`config.mk`:
```
export PLATFORM = asap7
export DESIGN_NAME = vx_icache_obi_pipelined_bridge
export DESIGN_NICKNAME = d
export VERILOG_FILES = /design/src/rtl/vx_icache_obi_pipelined_bridge.sv
export SDC_FILE = /design/constraint.sdc
export NUM_CORES = 1
export LEC_CHECK = 0
export ABC_AREA = 1
export BUFFER_PORTS_ARGS = -buffer_cell BUFx2_ASAP7_75t_R
export CORE_ASPECT_RATIO = 0.5
export CORE_MARGIN = 2.5
export CORE_UTILIZATION = 25
export CORNER = TC
export DETAILED_ROUTE_END_ITERATION = 7
export PLACE_DENSITY = 0.48
export REMOVE_ABC_BUFFERS = 1
export SLEW_MARGIN = 20
export SYNTH_ARGS = -nofsm -noshare
export SYNTH_HDL_FRONTEND = slang
export SYNTH_SLANG_ARGS = --single-unit
```
`constraint.sdc`:
```
# times in ps, capacitances in fF
create_clock -name clk_i -period 370 [get_ports clk_i]
set_input_delay 74 -clock clk_i [delete_from_list [all_inputs] [get_ports clk_i]]
set_output_delay 74 -clock clk_i [all_outputs]
set_load 2 [all_outputs]
```
`src/rtl/vx_icache_obi_pipelined_bridge.sv`:
```
// Pipelined Vortex I-cache to OBI read bridge: up to MAX_OUTSTANDING fetches in flight, responses in request order.
// Latency: VX handshake -> OBI request next cycle -> response visible the cycle after rvalid; credit-limited backpressure.

module vx_icache_obi_fifo #(
  parameter int WIDTH = 8,
  parameter int DEPTH = 4
) (
  input  logic             clk,
  input  logic             rst,
  input  logic             push,
  input  logic [WIDTH-1:0] push_dat,
  input  logic             pop,
  output logic [WIDTH-1:0] head_dat,
  output logic             empty
);
  localparam int AW = $clog2(DEPTH);

  logic [WIDTH-1:0] mem [DEPTH];
  logic [AW-1:0]    wptr;
  logic [AW-1:0]    rptr;
  logic [AW:0]      count;

  // Callers never push into a full FIFO without a simultaneous pop, nor pop when empty.
  always_ff @(posedge clk or posedge rst) begin
    if (rst) begin
      wptr  <= '0;
      rptr  <= '0;
      count <= '0;
    end else begin
      if (push) wptr <= wptr + AW'(1);
      if (pop)  rptr <= rptr + AW'(1);
      case ({push, pop})
        2'b10:   count <= count + (AW+1)'(1);
        2'b01:   count <= count - (AW+1)'(1);
        default: count <= count;
      endcase
    end
  end

  always_ff @(posedge clk) begin
    if (push) mem[wptr] <= push_dat;
  end

  assign empty    = (count == '0);
  assign head_dat = empty ? '0 : mem[rptr];
endmodule

module vx_icache_obi_pipelined_bridge #(
  parameter int TAG_WIDTH_BIT   = 1,
  parameter int ADDR_WIDTH      = 30,
  parameter int MAX_OUTSTANDING = 4
) (
  input  logic                                     clk_i,
  input  logic                                     rst_i,
  input  logic                                     vx_req_valid_i,
  input  logic [ADDR_WIDTH-1:0]                    vx_req_addr_i,
  input  logic [TAG_WIDTH_BIT-1:0]                 vx_req_tag_i,
  output logic                                     vx_req_ready_o,
  output logic                                     vx_rsp_valid_o,
  output logic [31:0]                              vx_rsp_data_o,
  output logic [TAG_WIDTH_BIT-1:0]                 vx_rsp_tag_o,
  input  logic                                     vx_rsp_ready_i,
  output logic                                     obi_req_o,
  input  logic                                     obi_gnt_i,
  output logic [31:0]                              obi_addr_o,
  output logic                                     obi_we_o,
  output logic [3:0]                               obi_be_o,
  output logic [31:0]                              obi_wdata_o,
  input  logic                                     obi_rvalid_i,
  input  logic [31:0]                              obi_rdata_i,
  output logic [$clog2(MAX_OUTSTANDING+1)-1:0]     outstanding_o,
  output logic                                     err_o
);
  localparam int CW = $clog2(MAX_OUTSTANDING+1);
  localparam logic [CW-1:0] MAX_CNT = CW'(MAX_OUTSTANDING);

  typedef struct packed {
    logic [TAG_WIDTH_BIT-1:0] tag;
    logic [31:0]              data;
  } rsp_t;

  logic                     valid_q;
  logic [ADDR_WIDTH-1:0]    addr_q;
  logic [TAG_WIDTH_BIT-1:0] tag_q;
  logic [CW-1:0]            cnt;
  logic                     err_q;
  logic                     req_hs;
  logic                     obi_hs;
  logic                     rsp_hs;
  logic                     rv_ok;
  logic                     tag_empty;
  logic                     rsp_empty;
  logic [TAG_WIDTH_BIT-1:0] tag_head;
  logic [ADDR_WIDTH+1:0]    byte_addr;
  rsp_t                     rsp_in;
  rsp_t                     rsp_head;

  // Ready looks at gnt combinationally so a granted register can be refilled in the same cycle.
  assign vx_req_ready_o = (cnt < MAX_CNT) & (!valid_q | obi_gnt_i);
  assign req_hs         = vx_req_valid_i & vx_req_ready_o;
  assign obi_hs         = valid_q & obi_gnt_i;
  assign rsp_hs         = !rsp_empty & vx_rsp_ready_i;
  assign rv_ok          = obi_rvalid_i & !tag_empty;
  assign rsp_in         = '{tag: tag_head, data: obi_rdata_i};

  vx_icache_obi_fifo #(.WIDTH(TAG_WIDTH_BIT), .DEPTH(MAX_OUTSTANDING)) u_tag_fifo (
    .clk(clk_i), .rst(rst_i), .push(obi_hs), .push_dat(tag_q),
    .pop(rv_ok), .head_dat(tag_head), .empty(tag_empty)
  );

  vx_icache_obi_fifo #(.WIDTH($bits(rsp_t)), .DEPTH(MAX_OUTSTANDING)) u_rsp_fifo (
    .clk(clk_i), .rst(rst_i), .push(rv_ok), .push_dat(rsp_in),
    .pop(rsp_hs), .head_dat(rsp_head), .empty(rsp_empty)
  );

  always_ff @(posedge clk_i or posedge rst_i) begin
    if (rst_i) begin
      valid_q <= 1'b0;
      addr_q  <= '0;
      tag_q   <= '0;
      cnt     <= '0;
      err_q   <= 1'b0;
    end else begin
      if (req_hs) begin
        valid_q <= 1'b1;
        addr_q  <= vx_req_addr_i;
        tag_q   <= vx_req_tag_i;
      end else if (obi_hs) begin
        valid_q <= 1'b0;
      end
      case ({req_hs, rsp_hs})
        2'b10:   cnt <= cnt + CW'(1);
        2'b01:   cnt <= cnt - CW'(1);
        default: cnt <= cnt;
      endcase
      // A beat with no fetch awaiting it is dropped and flagged until reset.
      if (obi_rvalid_i & tag_empty) err_q <= 1'b1;
    end
  end

  assign byte_addr      = {addr_q, 2'b00};
  assign obi_req_o      = valid_q;
  assign obi_addr_o     = 32'(byte_addr);
  assign obi_we_o       = 1'b0;
  assign obi_be_o       = 4'hF;
  assign obi_wdata_o    = 32'h0;
  assign vx_rsp_valid_o = !rsp_empty;
  assign vx_rsp_data_o  = rsp_head.data;
  assign vx_rsp_tag_o   = rsp_head.tag;
  assign outstanding_o  = cnt;
  assign err_o          = err_q;
endmodule
```
==> reports/qor.csv, run 1 <==
metric,value,unit
status,completed,
final worst path period share,0.977,
Crit. End Element,output pin,
skew final,5.67,ps
Die X,37.4,um
CP required,296,ps
final instance area,157,um2
row count,59,
DRT M2 WL,1070,um
Ports,178,
clk root buf,BUFx8,
core area,515,um2
DP HPWL,2170,um
antenna-violating nets left,0,
port buffer count,138,
CP Buf/Inv Count,4,
Avg WL per Cell,2.29,um
vias per inst,6.38,
Critical Path AT,287,ps
Final GP Congestion,0.507,
"commonest cells after routing, fill and taps aside","206 x AO21x1, 154 x INVx1, 136 x DFFHQNx1",
Chip Height,21.2,um
RSZ-0062 raised after global routing,true,
Overflow after GRT,0,
routed wire length,3140,um
Power Density,24300,nW/um2
clock sink count,186,
CP top delay family,buffers and inverters,
drt drc,0,
DIE AREA,794,um2
register area share after synthesis,0.446,
Worst path max stage delay,59,ps
DRT iter0 DRCs,169,
CP Cell Sequence,BUFx3 > INVx5 > BUFx6f > AO21x1 > AO21x1 > AOI21x1 > BUFx3,
Clock Pin Slew Worst Setup and Hold Paths,16,ps
"flops & latches, synth",186,
Hold Path Class,in -> async,
"Clk Latency, worst-skew pair",79,ps
worst slew pin tran,183,ps
share of layout cells above drive strength 1,0.207,
dpl ws,52.8,ps
nature of the critical path startpoint,flop,
Hold Buf Count CTS,0,
final setup fails,0,
first-pass GRT wire length,4640,um
area of the mapped netlist,131,um2
"commonest non-fill, non-tap cell in the layout",AO21x1,
minimum clock period,361,ps
Routed M3 length,1680,um
post-synthesis cell type count,27,
CTS Buffer Depth,2,
TritonCTS buffer count,17,
final core utilization,0.305,
Critical-path top delay cell,DFFASRHQNx1,
Avg Inst Size Synth,0.128,um2
WS Path Type,reg -> out,
Fin Hold WS,7.19,ps
Total Routing Usage GR,0.0463,
drt pass-1 iters,3,
area grow syn2layout,19.6,%
Slew HR,0.427,
largest net degree at the start of global routing,68,
Starting Density,0.255,
CP Max Fanout,9,
pins over their slew limit,0,
Cells after Synth,1025,
Area after DPL,144,um2
final worst-path setup slack,8.68,ps
Fmax,2.77,GHz
number of diodes,0,
yosys synthesis warning count,1,
via count,8734,
Worst VDD drop,6.86,mV
cell leakage power,120,nW
Fin. Hold Viols,0,
CTS tree,done,
Routed M4 length,164,um
Max-Cap Viols,0,
fin nets,1279,
vias in the first global route,8694,
H-tree lvl count,4,
per-layer routing:
metal  track usage  part of all wire  vias up
M7               0                 0        -
M6               0                 0        0
M5          0.0222             0.070        0
M4          0.0166             0.052      177
M3           0.104              0.54      324
M2          0.0818              0.34     4760
M1               -                 -     3473
cell usage after synthesis:
cell type | number | area share
AO21x1 | 206 | 0.14
INVx1 | 157 | 0.052
DFFHQNx1 | 136 | 0.30
OAI21x1 | 106 | 0.094
NAND2x1 | 93 | 0.062
BUFx2 | 88 | 0.049
NOR2x1 | 82 | 0.055
DFFASRHQNx1 | 50 | 0.14
AOI21x1 | 39 | 0.035
NAND2x2 | 19 | 0.021
XOR2x2 | 13 | 0.016
BUFx3 | 8 | 0.0053
NAND3x1 | 6 | 0.0073
AND2x2 | 3 | 0.0020
OA21x2 | 3 | 0.0023
OR3x1 | 3 | 0.0020
BUFx12f | 2 | 0.0040
NOR3x1 | 2 | 0.0024
AOI22x1 | 1 | 0.0011
BUFx6f | 1 | 0.0011
FAx1 | 1 | 0.0016
INVx3 | 1 | 0.00055
NOR2x2 | 1 | 0.0011
OR5x1 | 1 | 0.00089
TIEHIx1 | 1 | 0.00033
TIELOx1 | 1 | 0.00033
XNOR2x2 | 1 | 0.0012
kinds of logic after synthesis:
kind of cell | after synthesis | share of synthesized area
compound gates | 355 | 0.269
xor+xnor | 14 | 0.0171
fa+ha+maj | 1 | 0.00155
buf+inv | 257 | 0.112
flops | 186 | 0.446
other cells | 2 | 0.000666
simple gates | 210 | 0.153
worst paths after layout:
check,startpoint,end,slack (ps),cells after the start
worst max-delay path,u_rsp_fifo.rptr[1],vx_rsp_data_o[31],9,7
worst min-delay path,rst_i,addr_q[1],7,2
worst max register to register,u_tag_fifo.count[0],u_rsp_fifo.mem[0][7],45,6
worst min register to register,u_rsp_fifo.mem[3][28],u_rsp_fifo.mem[3][28],50,1
max in group asynchronous,rst_i,addr_q[6],282,3
min in group clk_i,vx_req_addr_i[1],addr_q[1],14,2
sequential cells by signal (all words and copies together) (netlist names):
name and cells:
obi_req_o 1, u_tag_fifo.mem 4, addr_q 30, tag_q 1
u_tag_fifo.count 3, u_rsp_fifo.mem 132, u_rsp_fifo.rptr 2, u_rsp_fifo.count 3
err_o 1, u_tag_fifo.wptr 2, u_tag_fifo.rptr 2, u_rsp_fifo.wptr 2
outstanding_o 3
report_power, final:
| part | leakage [nW] | total [mW] | internal (mW) | switching (mW) |
|---|---|---|---|---|
| Combinational | 68.8 | 1.87 | 0.886 | 0.983 |
| Clock | 10.9 | 0.638 | 0.353 | 0.285 |
| Sequential | 39.9 | 1.32 | 1.11 | 0.202 |
| Total | 120 | 3.82 | 2.35 | 1.47 |
per-stage QoR:
step                TNS, ps  power [mW]  instances
floorplan            -25435        2.70       1013
global placement          0        3.06       1317
detailed placement        0        3.08       1317
CTS                       0        3.76       1356
global route          -11.2        3.98       1369
finish                    0        3.82       1369
repair_timing:
| action | in CTS | in global routing |
|---|---|---|
| setup endpoints to repair | 33 | 33 |
| setup buffers | 6 | 6 |
| gates cloned | 2 | 5 |
| resized for setup | 16 | 51 |
| pin swaps | 0 | 6 |
layout make-up:
cell class                 instances  area (um2)
tap                              148        4.32
tie                               89        3.89
inverter                         158        7.06
sequential                       186        58.6
multi-input combinational        580        58.1
clock buffer                      19        5.72
fill                            2356         358
clock inverter                    12        3.05
timing repair buffer             177        16.4
worst reg2reg max path: cells and delay by family, from the launching register on:
kind,cells,stage delay [ps]
AO/OA/AOI/OAI,2,45
buffers and inverters,1,37
flip-flops,1,75
AND/OR/NAND/NOR,3,157
Note: power is estimated with default switching activity, not from simulation.
==> run 2: changes to the inputs <==
Clock period 370 ps to 348 ps, I/O delays scaled along.
==> reports/qor.csv, run 2 (synthesized netlist as in run 1, its figures left out) <==
metric,value,unit
status,"finished, violations left",
failing checks,setup timing,
Total Routing Usage GR,0.0489,
CP most frequent cell,BUFx3,
number of flip-flops in the largest register,132,
"Most flops, register",u_rsp_fifo.mem,
Power Density,26200,nW/um2
antenna-violating nets left,0,
cell leakage power,123,nW
share of layout cells above drive strength 1,0.209,
final core utilization,0.307,
DRT iter0 DRCs,82,
Avg WL per Cell,2.32,um
first-pass GRT wire length,4820,um
Fin. Hold Viols,0,
"commonest cells after routing, fill and taps aside","206 x AO21x1, 154 x INVx1, 136 x DFFHQNx1",
Hold Path Sink,u_rsp_fifo.mem[3][5],
Area after DPL,145,um2
H-tree lvl count,4,
final worst path period share,1.07,
Die X,37.4,um
DIE AREA,794,um2
vias per inst,6.49,
Crit. End Element,output pin,
top flop regs,"u_rsp_fifo.mem x132, addr_q x30, u_tag_fifo.mem x4",
worst hold start,obi_rdata_i[5],
Ports,178,
RSZ-0062 raised after global routing,true,
pins over their slew limit,0,
CP required,278,ps
row count,59,
"Clk Latency, worst-skew pair",80,ps
Hold Path Class,in -> reg,
Max-Cap Viols,0,
Storage cell area,58.6,um2
Final GP Congestion,0.522,
drt pass-1 iters,3,
area grow syn2layout,20.5,%
Critical-path top delay cell,DFFASRHQNx1,
number of diodes,0,
vias in the first global route,8788,
CTS Buffer Depth,2,
Worst R2R Setup Slack,31,ps
TritonCTS buffer count,17,
Overflow after GRT,0,
final worst-path setup slack,-24.1,ps
worst reg2reg path depth,7,
hold-critical path depth,3,
skew final,6.97,ps
clock sink count,186,
port buffer count,138,
multi-input logic area,58.0,um2
drt drc,0,
Hold Buf Count CTS,0,
CTS tree,done,
largest net degree at the start of global routing,68,
Tot Pwr,4.16,mW
nature of the critical path startpoint,flop,
placed cells,1324,
final setup fails,33,
CP Cell Sequence,BUFx3 > INVx3 > BUFx3 > BUFx12f > AO21x1 > AO21x1 > AOI21x1 > BUFx3,
minimum clock period,372,ps
worst slew pin tran,155,ps
Critical Path AT,303,ps
Chip Height,21.2,um
Worst path max stage delay,60,ps
final instance area,158,um2
fin cells,1373,
WS Path Type,reg -> out,
Starting Density,0.255,
clk root buf,BUFx8,
Slew HR,0.515,
routed wire length,3190,um
filler instances,2342,
"commonest non-fill, non-tap cell in the layout",AO21x1,
CP Max Fanout,9,
via count,8917,
fin nets,1283,
DP HPWL,2200,um
r2r startpoint,u_tag_fifo.count[0],
reg2reg end,u_rsp_fifo.mem[0][3],
core area,515,um2
Clock Pin Slew Worst Setup and Hold Paths,19,ps
Fmax,2.69,GHz
Worst VDD drop,6.44,mV
==> run 2: per-layer routing <==
layer	track usage	wire length, um	up-vias	part of all wire
M7	0	0	-	0
M6	0	0	0	0
M5	0.0248	251	2	0.079
M4	0.0169	184	177	0.058
M3	0.103	1620	404	0.51
M2	0.0929	1130	4853	0.35
M1	-	-	3481	-
==> run 2: layout make-up <==
class                      instances  area share
tap                              148      0.0272
tie                               89      0.0246
clock inverter                     9      0.0142
sequential                       186       0.370
multi-input combinational        580       0.366
clock buffer                      22      0.0418
timing repair buffer             181       0.112
inverter                         158      0.0442
==> run 2: repair_timing <==
action | CTS | global route
cloned | 10 | 0
resized for setup | 80 | 2
pin swaps | 15 | 5
setup buffers | 8 | 0
setup endpoints to repair | 33 | 33
==> run 2: worst max-delay path, delay by kind of cell, from the launching register on <==
family,cells,cell delay [ps]
flops,1,60
compound gates,3,60
buf+inv,5,93
==> run 2: worst max path at each step <==
| stage | slack, ps | to | from |
|---|---|---|---|
| floorplan | -270 | vx_rsp_data_o[0] | u_rsp_fifo.rptr[1] |
| global placement | 43 | outstanding_o[2] | obi_gnt_i |
| detailed placement | 40 | vx_rsp_data_o[21] | u_rsp_fifo.count[1] |
| CTS | -23 | vx_rsp_data_o[16] | u_rsp_fifo.rptr[1] |
| global route | -38 | vx_rsp_data_o[16] | u_rsp_fifo.rptr[1] |
| finish | -24 | vx_rsp_data_o[4] | u_rsp_fifo.rptr[1] |
==> run 2: per-stage QoR <==
step                      hold WS [ps]  TNS (ps)  worst slack [ps]
final                             9.63      -707             -24.1
after global routing              3.49     -1130             -37.5
after CTS                         3.99      -648             -22.7
after detailed placement          50.8         0              39.7
after global placement            50.3         0              43.0
after floorplan                   49.2    -29690              -270
==> run 2: report_power, final <==
part           switching, mW  internal [mW]
Clock                  0.294          0.424
Combinational           1.06          0.986
Sequential             0.214           1.18
==> run 3: changes to the inputs <==
Settings changed: BUFFER_PORTS_ARGS -buffer_cell BUFx2_ASAP7_75t_R to -buffer_cell BUFx3_ASAP7_75t_R, CORE_UTILIZATION 25 to 50, PLACE_DENSITY 0.48 to 0.78.
==> reports/qor.csv, run 3 (synthesized netlist as in run 1, its figures left out) <==
metric,value,unit
CP required,278,ps
share of layout cells above drive strength 1,0.206,
minimum clock period,362,ps
Slew HR,0.285,
vias in the first global route,8490,
Hold Path Class,in -> reg,
Hold Buf Count CTS,0,
CTS tree,done,
"Clk Latency, worst-skew pair",79,ps
"Most flops, register",u_rsp_fifo.mem,
"commonest non-fill, non-tap cell in the layout",AO21x1,
failing checks,setup timing,
worst reg2reg path depth,6,
Avg WL per Cell,2.10,um
Final GP Congestion,0.549,
nature of the critical path startpoint,flop,
placed cells,1255,
H-tree lvl count,4,
Net Sw Frac,0.360,
area grow syn2layout,19.1,%
final instance area,157,um2
filler instances,1259,
largest net degree at the start of global routing,68,
drt pass-1 iters,4,
dpl ws,42.5,ps
Sw Pwr,1.52,mW
clock sink count,186,
antenna-violating nets left,0,
pins over their slew limit,0,
CTS Buffer Depth,2,
final worst-path setup slack,-14.5,ps
Tot Pwr,4.21,mW
Storage cell area,58.6,um2
skew final,5.92,ps
core area,253,um2
first-pass GRT wire length,4270,um
multi-input logic area,58.0,um2
number of diodes,0,
Clk pwr share,0.190,
Max-Cap Viols,0,
Chip Height,16.5,um
Sequential Power Share,0.333,
status,"finished, violations left",
port buffer count,138,
WS Path Type,reg -> out,
fin cells,1302,
CP Max Fanout,9,
TritonCTS buffer count,17,
Fmax,2.76,GHz
Die X,27.9,um
worst slew pin tran,229,ps
Fin. Hold Viols,0,
DP HPWL,1930,um
number of flip-flops in the largest register,132,
row count,41,
Overflow after GRT,0,
top flop regs,"u_rsp_fifo.mem x132, addr_q x30, u_tag_fifo.mem x4",
Total Routing Usage GR,0.0727,
Worst VDD drop,9.13,mV
"commonest cells after routing, fill and taps aside","206 x AO21x1, 154 x INVx1, 150 x BUFx3",
worst hold start,vx_req_addr_i[20],
fin nets,1277,
Crit. Startpoint,u_rsp_fifo.rptr[1],
Area after DPL,145,um2
via count,8735,
Crit. End Element,output pin,
final setup TNS,-386,ps
clk root buf,BUFx8,
DIE AREA,460,um2
routed wire length,2740,um
Ports,178,
cell leakage power,126,nW
Gate power share,0.477,
drt drc,0,
Clock Pin Slew Worst Setup and Hold Paths,14,ps
Power Density,26900,nW/um2
vias per inst,6.71,
Critical Path End,vx_rsp_data_o[21],
RSZ-0062 raised after global routing,true,
final worst path period share,1.04,
Worst R2R Setup Slack,38,ps
Critical Path AT,293,ps
DRT iter0 DRCs,149,
final setup fails,33,
r2r startpoint,u_tag_fifo.count[0],
P_int,2.69,mW
reg2reg end,u_rsp_fifo.mem[2][12],
Starting Density,0.520,
[run 3: cell count changes in the layout (fill, tap and decap cells not counted), moves of 2 or more]
cell | previous run | this run
INVx6 | 1 | 3
INVx3 | 3 | 5
BUFx12f | 11 | 7
BUFx2 | 105 | 0
BUFx4 | 0 | 3
BUFx6f | 14 | 10
CKINVDCx5p33 | 3 | 0
BUFx24 | 2 | 6
CKINVDCx8 | 2 | 0
BUFx3 | 45 | 150
[run 3: cell type report]
class | count | share of cell area
repair buffers | 175 | 0.113
inverters | 158 | 0.0447
well taps | 82 | 0.0153
clock inverters | 6 | 0.00363
tie cells | 89 | 0.0249
flip-flops and latches | 186 | 0.374
multi-input cells | 580 | 0.371
clock buffers | 26 | 0.0535
[run 3: through the flow]
stage | hold WS, ps | utilization
after CTS | 5.63 | 0.617
final | 9.05 | 0.619
after global routing | 2.17 | 0.619
after detailed placement | 50.9 | 0.572
after global placement | 50.4 | 0.572
after floorplan | 49.2 | -
[run 3: timing repair]
action | in CTS | in global routing
cloned | 7 | 0
pin swaps | 3 | 3
gates resized for setup | 28 | 6
setup buffers | 6 | 2
setup endpoints to repair | 33 | 33
[run 3: worst max-delay path, cell delays in order, from the launching register on]
cell	delay, ps
DFFASRHQNx1	69
INVx3	16
BUFx12f	23
BUFx12f	20
AO21x1	22
AO21x1	28
AOI21x1	13
BUFx3	22
[run 3: per-layer routing]
metal	global-route usage	wire, um
M7	0	0
M6	0	0
M5	0.0336	215
M4	0.0361	281
M3	0.151	1340
M2	0.135	903
[run 3: worst min path at each step]
stage | depth (start not counted) | endpoint | slack (ps)
CTS | 2 | addr_q[20] | 6
global route | 2 | addr_q[20] | 2
floorplan | 1 | u_rsp_fifo.mem[3][10] | 49
global placement | 1 | u_rsp_fifo.mem[3][6] | 50
finish | 2 | addr_q[20] | 9
detailed placement | 1 | u_rsp_fifo.mem[3][10] | 51
[run 3: power groups by stage]
| stage | combinational, mW | clock, mW | sequential (mW) |
|---|---|---|---|
| after global placement | 1.89 | 0 | 1.42 |
| after detailed placement | 1.91 | 0 | 1.42 |
| after global routing | 2.12 | 0.825 | 1.42 |
| after CTS | 2.01 | 0.804 | 1.40 |
| after floorplan | 1.44 | 0 | 1.44 |
| final | 2.01 | 0.799 | 1.40 |
